**src/rtl/uart_tx_frame_engine.sv**
```systemverilog
// ---------------------------------------------------------------------------
// uart_tx_frame_engine
//
// Parametrised UART transmitter sitting between the APB register block and
// the TXD pad. Frame = start bit, DATA_W data bits (LSB first), optional
// parity bit (even/odd), one or two stop bits. A one-entry holding register
// behind a valid/ready handshake lets consecutive frames leave with no idle
// gap. Line configuration is captured when a frame is loaded, so register
// writes during a frame only affect the next one.
//
// Ports:
//   clk          system clock
//   rst          asynchronous, active-high reset
//   tx_data      word to transmit (sampled only on acceptance)
//   tx_valid     tx_data is valid
//   tx_ready     holding register empty; accepted when tx_valid && tx_ready
//   cfg_div      clocks per bit minus 1 (0 is treated as 1)
//   cfg_par_en   append a parity bit
//   cfg_par_odd  1 = odd parity, 0 = even parity
//   cfg_stop2    1 = two stop bits
//   txd          serial line, idle high (registered)
//   busy         a frame is being shifted out
//   frame_done   one-cycle pulse during the last clock of the last stop bit
// ---------------------------------------------------------------------------
module uart_tx_frame_engine #(
  parameter int DATA_W = 8,
  parameter int DIV_W  = 16
) (
  input  logic              clk,
  input  logic              rst,
  input  logic [DATA_W-1:0] tx_data,
  input  logic              tx_valid,
  output logic              tx_ready,
  input  logic [DIV_W-1:0]  cfg_div,
  input  logic              cfg_par_en,
  input  logic              cfg_par_odd,
  input  logic              cfg_stop2,
  output logic              txd,
  output logic              busy,
  output logic              frame_done
);

  localparam logic [2:0] ST_IDLE   = 3'd0;
  localparam logic [2:0] ST_START  = 3'd1;
  localparam logic [2:0] ST_DATA   = 3'd2;
  localparam logic [2:0] ST_PARITY = 3'd3;
  localparam logic [2:0] ST_STOP   = 3'd4;

  localparam int IDX_W = $clog2(DATA_W + 1);

  logic [2:0]        state_reg, state_next;
  logic [DATA_W-1:0] hold_reg, hold_next;
  logic              hold_full_reg, hold_full_next;
  logic [DATA_W-1:0] shift_reg, shift_next;
  logic [IDX_W-1:0]  idx_reg, idx_next;
  logic              stop_idx_reg, stop_idx_next;
  logic [DIV_W-1:0]  cnt_reg, cnt_next;
  logic [DIV_W-1:0]  div_l_reg, div_l_next;
  logic              par_en_reg, par_en_next;
  logic              stop2_reg, stop2_next;
  logic              parity_reg, parity_next;
  logic              txd_reg, txd_next;
  logic              frame_done_reg, frame_done_next;

  logic tick;
  logic frame_end;
  logic load;
  logic accept;

  assign tick      = (state_reg != ST_IDLE) && (cnt_reg == div_l_reg);
  assign frame_end = (state_reg == ST_STOP) && tick && (stop_idx_reg == stop2_reg);
  // Loading at frame_end chains frames back to back with no idle cycle.
  assign load      = hold_full_reg && ((state_reg == ST_IDLE) || frame_end);
  assign accept    = tx_valid && !hold_full_reg;

  always_comb begin
    state_next      = state_reg;
    hold_next       = hold_reg;
    hold_full_next  = hold_full_reg;
    shift_next      = shift_reg;
    idx_next        = idx_reg;
    stop_idx_next   = stop_idx_reg;
    cnt_next        = cnt_reg;
    div_l_next      = div_l_reg;
    par_en_next     = par_en_reg;
    stop2_next      = stop2_reg;
    parity_next     = parity_reg;
    txd_next        = 1'b1;
    frame_done_next = 1'b0;

    // load and accept are mutually exclusive: one needs hold full, the other empty.
    if (accept) begin
      hold_next      = tx_data;
      hold_full_next = 1'b1;
    end else if (load) begin
      hold_full_next = 1'b0;
    end

    if (state_reg != ST_IDLE) begin
      cnt_next = tick ? '0 : cnt_reg + DIV_W'(1);
    end

    if (load) begin
      state_next    = ST_START;
      shift_next    = hold_reg;
      idx_next      = '0;
      stop_idx_next = 1'b0;
      cnt_next      = '0;
      div_l_next    = (cfg_div == '0) ? DIV_W'(1) : cfg_div;
      par_en_next   = cfg_par_en;
      stop2_next    = cfg_stop2;
      parity_next   = (^hold_reg) ^ cfg_par_odd;
    end else if (tick) begin
      case (state_reg)
        ST_START: begin
          state_next = ST_DATA;
          idx_next   = '0;
        end
        ST_DATA: begin
          shift_next = shift_reg >> 1;
          if (idx_reg == IDX_W'(DATA_W - 1)) begin
            state_next    = par_en_reg ? ST_PARITY : ST_STOP;
            stop_idx_next = 1'b0;
          end else begin
            idx_next = idx_reg + IDX_W'(1);
          end
        end
        ST_PARITY: begin
          state_next    = ST_STOP;
          stop_idx_next = 1'b0;
        end
        ST_STOP: begin
          if (stop_idx_reg == stop2_reg) begin
            state_next = ST_IDLE;
          end else begin
            stop_idx_next = 1'b1;
          end
        end
        default: state_next = ST_IDLE;
      endcase
    end

    // Outputs are computed from next-state values so the pad sees a clean
    // flop output that changes on the same edge as the state.
    case (state_next)
      ST_START:  txd_next = 1'b0;
      ST_DATA:   txd_next = shift_next[0];
      ST_PARITY: txd_next = parity_next;
      default:   txd_next = 1'b1;
    endcase

    frame_done_next = (state_next == ST_STOP) && (stop_idx_next == stop2_next) &&
                      (cnt_next == div_l_next);
  end

  always_ff @(posedge clk or posedge rst) begin
    if (rst) begin
      state_reg      <= ST_IDLE;
      hold_reg       <= '0;
      hold_full_reg  <= 1'b0;
      shift_reg      <= '0;
      idx_reg        <= '0;
      stop_idx_reg   <= 1'b0;
      cnt_reg        <= '0;
      div_l_reg      <= DIV_W'(1);
      par_en_reg     <= 1'b0;
      stop2_reg      <= 1'b0;
      parity_reg     <= 1'b0;
      txd_reg        <= 1'b1;
      frame_done_reg <= 1'b0;
    end else begin
      state_reg      <= state_next;
      hold_reg       <= hold_next;
      hold_full_reg  <= hold_full_next;
      shift_reg      <= shift_next;
      idx_reg        <= idx_next;
      stop_idx_reg   <= stop_idx_next;
      cnt_reg        <= cnt_next;
      div_l_reg      <= div_l_next;
      par_en_reg     <= par_en_next;
      stop2_reg      <= stop2_next;
      parity_reg     <= parity_next;
      txd_reg        <= txd_next;
      frame_done_reg <= frame_done_next;
    end
  end

  assign tx_ready   = !hold_full_reg;
  assign txd        = txd_reg;
  assign busy       = (state_reg != ST_IDLE);
  assign frame_done = frame_done_reg;

endmodule

```
**config.mk**
```make
export PLATFORM = asap7
export DESIGN_NAME = uart_tx_frame_engine
export DESIGN_NICKNAME = d
export VERILOG_FILES = /design/src/rtl/uart_tx_frame_engine.sv
export SDC_FILE = /design/constraint.sdc
export NUM_CORES = 1
export LEC_CHECK = 0
export ABC_AREA = 1
export BUFFER_PORTS_ARGS = -buffer_cell BUFx4_ASAP7_75t_R
export CORE_AREA = 1 1 11 18.5
export CORNER = TC
export CTS_CLUSTER_DIAMETER = 30
export DETAILED_ROUTE_END_ITERATION = 16
export DIE_AREA = 0 0 12 19.5
export PLACE_DENSITY = 0.63
export SYNTH_ARGS = -nofsm -noshare
export SYNTH_HDL_FRONTEND = slang
export SYNTH_SLANG_ARGS = --single-unit
```
**constraint.sdc**
```tcl
# times in ps, capacitances in fF
create_clock -name clk -period 830 [get_ports clk]
set_input_delay 83 -clock clk [delete_from_list [all_inputs] [get_ports clk]]
set_output_delay 83 -clock clk [all_outputs]
set_load 3 [all_outputs]
```
==> flow_summary.toml, run 1 <==
[critical_path]
crit_fanout = 35
critPathLaunch = "cnt_reg[3]"
worstSetupEndpointType = "flip-flop"
slowest_stage = "NAND2x2"
cp_top_family = "simple AND/OR/NAND/NOR gates"
worstReg2RegStart = "cnt_reg[3]"
worst-path-buf-inv = 0
crit_chain = "XNOR2x1 > NAND2x1 > NOR2x1 > NAND2x2 > OAI21x1 > NAND2x2 > NAND3x1 > NOR2x1 > NOR2x1 > NAND2x1 > NOR2x1 > NAND2x1 > NOR3x1"
cpPeakStageDelay_ps = 104
cpMostUsedCell = "NOR2x1"
startpoint_type = "flip-flop"
cp.arrival_ps = 575
critPathKind = "flip-flop to flip-flop"
required_ps = 874

[synth]
synth_commonest_cells = "NOR2x1, INVx1, DFFASRHQNx1, OAI21x1, NAND2x1"
synth_warnings = 1
synth_top_area_share_pct = 34.76
synth_cell_type_count = 31
ys.flop_type = "DFFASRHQNx1"
yosysSeqAreaShare_pct = 34.76
synth_area_per_cell_um2 = 0.1336
synth_top_cell_by_area = "DFFASRHQNx1"
synth.area.top_cells = "DFFASRHQNx1, NOR2x1, OAI21x1"
synth_most_common_cell = "NOR2x1"
syn_area_um2 = 67.61
ys_ff_latch = 62
async_reset_ff_share_pct = 100.0
synth_cells = 506

[sta]
setup_ws_ps = 298.6
tightest_slew_ps = 211.4
post-route-min-period_ps = 531.4
maxSlewHeadroom_pct = 33.95
skew_ps = 4.479
rsz0062_at_grt = "false"
hold_viol = 0
setup_viol = 0
fin_crit_sh_pct = 64.02
fin_hold_ws_ps = 45.63
tns_ps = 0
fmax_ghz = 1.882
drv_slew = 0

[clock_tree]
ctsHoldBuffers = 0
cts_setup_buffers = 0
htreeDepth = 3
clkTransAtPathRegs_ps = 22
cts_root_buf = "BUFx4"
clockBufferDepth = 2
cts_tree = "built"
clk_latency_ps = 63
numCtsBuffers = 9
cts_sinks = 62
cts_resized = 0

[global_routing]
grt_use_m2_pct = 12.30
overflow = 0
grt_pass1_vias = 4309
grt_pass1_wl_mm = 2.164
m3_usage_pct = 18.98
grt.busiest_layer = "M3"
grt_max_degree = 39
grt.total_usage_pct = 7.376
use_m4_pct = 1.342

[placed_design]
io_buffers = 33
dp_hpwl_mm = 1.109
post-place-ws_ps = 304.2
post-place-cells = 716
gp_congestion = 0.5649

[floorplanning]
row_count = 64
initial_core_util_pct = 39.38
ios = 34
die_w_um = 12
dieHeight_um = 19.50
dieArea_um2 = 234.0
core_um2 = 171.7

[layout]
area.growth.synth_to_final_pct = 15.68
final_nets = 629
insertedDiodeCount = 0
drive_gt1_share_pct = 19.90
finalNonFillerCells = 731
fin_util_pct = 45.55

[min_path]
hold_start = "cfg_par_en"
hold_class = "primary input to flip-flop"

[power]
max-vdd-ir-drop_v = 0.001633
p_leak_uw = 0.05039
power.density_mw_per_mm2 = 6556

[routing]
vias = 4269
vias_per_cell = 5.840
drc = 0
drt-initial-drc-count = 50
post_drt_wl_per_cell_um = 1.884
drtPass1Iterations = 3
ant_nets = 0
drt-total-wl_mm = 1.377

[flow_run]
maxCapViolations = 0

[run_status]
status = "finished clean"
==> cells by family after synthesis <==
family	after synthesis	share of synthesized area, %
AO/OA/AOI/OAI	94	15.81
XOR/XNOR	53	12.66
buffers and inverters	99	7.181
flip-flops	62	34.76
other	1	0.06470
AND/OR/NAND/NOR	197	29.52
==> routing by layer <==
| metal | part of all wire (%) | wire, um | vias to the layer above |
|---|---|---|---|
| M7 | 0 | 0 | - |
| M6 | 0 | 0 | 0 |
| M5 | 3.0 | 41 | 0 |
| M4 | 3.7 | 51 | 28 |
| M3 | 62 | 849 | 135 |
| M2 | 32 | 435 | 2406 |
| M1 | - | - | 1700 |
==> stage by stage <==
| stage | cell area [um2] | total power (uW) |
|---|---|---|
| floorplan | 70.28 | 413.0 |
| global placement | 76.47 | 445.4 |
| detailed placement | 76.47 | 447.1 |
| CTS | 78.21 | 515.0 |
| global route | 78.21 | 531.8 |
| finish | 78.21 | 512.8 |
==> worst reg2reg max path: stages, from the launching register on <==
cell         delay [ps]
DFFASRHQNx1          89
XNOR2x1              37
NAND2x1              13
NOR2x1               16
NAND2x2              18
OAI21x1              70
NAND2x2             106
NAND3x1              67
NOR2x1               26
NOR2x1               18
NAND2x1              12
NOR2x1               14
NAND2x1              13
NOR3x1               12
==> worst paths after layout <==
check / slack [ps] / depth (start not counted) / end
max in group asynchronous: 633 / 3 / txd
min: 46 / 2 / par_en_reg
min reg2reg: 68 / 2 / shift_reg[7]
max reg2reg: 299 / 13 / frame_done
min in group asynchronous: 48 / 2 / cnt_reg[3]
max: 299 / 13 / frame_done
==> area by class of cell <==
| class | instances | area, um2 |
|---|---|---|
| clock buffers | 13 | 1.575 |
| clock inverters | 2 | 0.1604 |
| fillers | 917 | 93.49 |
| inverters | 84 | 3.689 |
| multi-input cells | 344 | 39.21 |
| flip-flops and latches | 62 | 23.50 |
| well taps | 128 | 3.732 |
| tie cells | 62 | 2.712 |
| repair buffers | 36 | 3.630 |
==> power breakdown <==
group / internal (uW) / leakage, uW / switching (uW)
Sequential: 119 / 0.0101 / 37.3
Clock: 35.7 / 0.00217 / 32.5
Combinational: 140 / 0.0381 / 148
Total: 295 / 0.0504 / 218
==> cell usage in the layout, fill, tap and decap left out, types with 2 or more instances in the layout <==
cell type    instances
AND2x2               9
AND3x1               7
AO21x1              23
AO221x1              6
AO32x1               2
AOI211x1             4
AOI21x1              9
BUFx10               2
BUFx3                3
BUFx4               42
DFFASRHQNx1         62
INVx1               83
NAND2x1             45
NAND2x2              4
NAND3x1             23
NOR2x1              92
NOR3x1               6
OA21x2               3
OAI21x1             46
OR3x1                4
OR4x1                3
TIEHIx1             62
XNOR2x1              2
XNOR2x2             16
XOR2x1               2
XOR2x2              33
(Power assumes the default switching activity.)
==> run 2: changes to the inputs <==
--- a/config.mk
+++ b/config.mk
@@ -5,13 +5,13 @@
 export SDC_FILE = /design/constraint.sdc
 export NUM_CORES = 1
 export LEC_CHECK = 0
-export ABC_AREA = 1
+export ABC_AREA = 0
 export BUFFER_PORTS_ARGS = -buffer_cell BUFx4_ASAP7_75t_R
-export CORE_AREA = 1 1 11 18.5
+export CORE_AREA = 1 1 10.2 17.1
 export CORNER = TC
 export CTS_CLUSTER_DIAMETER = 30
 export DETAILED_ROUTE_END_ITERATION = 16
-export DIE_AREA = 0 0 12 19.5
+export DIE_AREA = 0 0 11.2 18.1
 export PLACE_DENSITY = 0.63
 export SYNTH_ARGS = -nofsm -noshare
 export SYNTH_HDL_FRONTEND = slang
==> constraint.sdc (replaced) <==
# times in ps, capacitances in fF
create_clock -name clk -period 490 [get_ports clk]
set_input_delay 49 -clock clk [delete_from_list [all_inputs] [get_ports clk]]
set_output_delay 49 -clock clk [all_outputs]
set_load 3 [all_outputs]
==> flow_summary.toml, run 2 <==
[global_routing]
grt_max_degree = 32
grt.total_usage_pct = 8.110
overflow = 0
grt_pass1_vias = 3834
grt_pass1_wl_mm = 1.997

[synth]
synth.area.top_cells = "DFFASRHQNx1, XOR2x2, XNOR2x2"
synth_warnings = 1
ys_ff_latch = 62
syn_area_um2 = 56.75
synth_most_common_cell = "DFFASRHQNx1"
synth_commonest_cells = "DFFASRHQNx1, INVx1, NAND2x1, AO21x1, XOR2x2"
synth_cell_type_count = 41
synth_cells = 390
synth_top_cell_by_area = "DFFASRHQNx1"
yosysSeqAreaShare_pct = 41.42
async_reset_ff_share_pct = 100.0
synth_area_per_cell_um2 = 0.1455
ys.flop_type = "DFFASRHQNx1"
synth_top_area_share_pct = 41.42

[placed_design]
gp_congestion = 0.6733
io_buffers = 33
dp_hpwl_mm = 1.045
post-place-cells = 591

[routing]
post_drt_wl_per_cell_um = 2.165
drt-total-wl_mm = 1.314
vias_per_cell = 6.545
drc = 0
ant_nets = 0
m2_length_um = 390
m3_length_um = 754
drt-initial-drc-count = 75
wl_m4_um = 81
drtPass1Iterations = 4
vias = 3973

[clock_tree]
cts_sinks = 62
clkTransAtPathRegs_ps = 24
clockBufferDepth = 2
ctsHoldBuffers = 0
htreeDepth = 3
cts_root_buf = "BUFx4"
numCtsBuffers = 9
cts_tree = "built"
clk_latency_ps = 65
cts_setup_buffers = 0
cts_resized = 0

[floorplanning]
dieArea_um2 = 202.7
initial_core_util_pct = 39.03
dieHeight_um = 18.10
row_count = 59
ios = 34
die_w_um = 11.20
core_um2 = 145.4

[critical_path]
critPathKind = "flip-flop to flip-flop"
cpPeakStageDelay_ps = 83
critPathLaunch = "cnt_reg[5]"
worstSetupEndpointType = "flip-flop"
cp.arrival_ps = 514
worstReg2RegStart = "cnt_reg[5]"
crit_chain = "XOR2x2 > OR4x2 > OR2x2 > OA33x2 > OR2x2 > AND2x2 > XNOR2x2 > AND5x1 > AND4x2"
crit_fanout = 10
cpMostUsedCell = "OR2x2"
slowest_stage = "DFFASRHQNx1"
worst-path-buf-inv = 0
r2r_slack_ps = 24
cp_top_family = "simple AND/OR/NAND/NOR gates"
startpoint_type = "flip-flop"
required_ps = 537

[sta]
fin_crit_sh_pct = 95.19
skew_ps = 5.266
fmax_ghz = 2.144
fin_hold_ws_ps = 12.72
maxSlewHeadroom_pct = 50.37
tightest_slew_ps = 158.8
setup_viol = 0
tns_ps = 0
rsz0062_at_grt = "false"
post-route-min-period_ps = 466.4
hold_viol = 0
drv_slew = 0

[run_status]
status = "finished clean"

[layout]
finalNonFillerCells = 607
drive_gt1_share_pct = 35.58
fin_util_pct = 46.01
insertedDiodeCount = 0
area.growth.synth_to_final_pct = 17.88
final_nets = 514
most-common-layout-cells = "DFFASRHQNx1, TIEHIx1, BUFx4"

[min_path]
hold_class = "primary input to flip-flop"
hold_start = "tx_data[4]"

[power]
power.density_mw_per_mm2 = 6185
p_leak_uw = 0.04984
max-vdd-ir-drop_v = 0.001758
total_power_uw = 413.7

[flow_run]
maxCapViolations = 0
## run 2: metal layers
metal | vias to the layer above | global-route usage, % | part of all wire (%)
M1 | 1458 | - | -
M2 | 2229 | 14.19 | 30
M3 | 222 | 18.92 | 57
M4 | 64 | 1.611 | 6.2
M5 | 0 | 4.459 | 6.7
M6 | 0 | 0 | 0
M7 | - | 0 | 0
## run 2: stage by stage
step           setup WS (ps)  cell area, um2
6_report               23.58           66.89
5_1_grt                21.64           66.89
4_1_cts                30.40           66.89
3_5_place_dp           34.24           65.23
3_3_place_gp           34.09           65.23
2_1_floorplan          32.33           59.41
## run 2: cell type report
cell class	instances	area, um2
Clock inverter	6	0.5395
Timing Repair Buffer	49	4.826
Multi-Input combinational cell	262	29.07
Tie cell	62	2.712
Tap cell	118	3.441
Sequential cell	62	23.50
Fill cell	780	78.48
Clock buffer	10	1.123
Inverter	38	1.677
## run 2: cells by family (layout without fill, tap and decap cells)
group	Yosys count	count (layout)	synth area share (%)
other	1	62	0.07708
DFF	62	62	41.42
and+or+nand+nor	128	128	21.25
buffers and inverters	65	103	7.271
xor gates and xnor gates	42	42	11.90
AOI/OAI and AO/OA	92	92	18.09
## run 2: power breakdown
group	switching (uW)	internal (uW)
sequential	23.8	141
clock	63.0	47.7
combinational	54.1	84.3
total	141	273
## run 2: path summary, 6_finish.rpt
path	endpoint	cells past startpoint
max	frame_done	9
min	hold_reg[4]	2
max reg2reg	frame_done	9
min reg2reg	shift_reg[7]	1
max in group asynchronous	cnt_reg[2]	3
min in group asynchronous	div_l_reg[9]	2
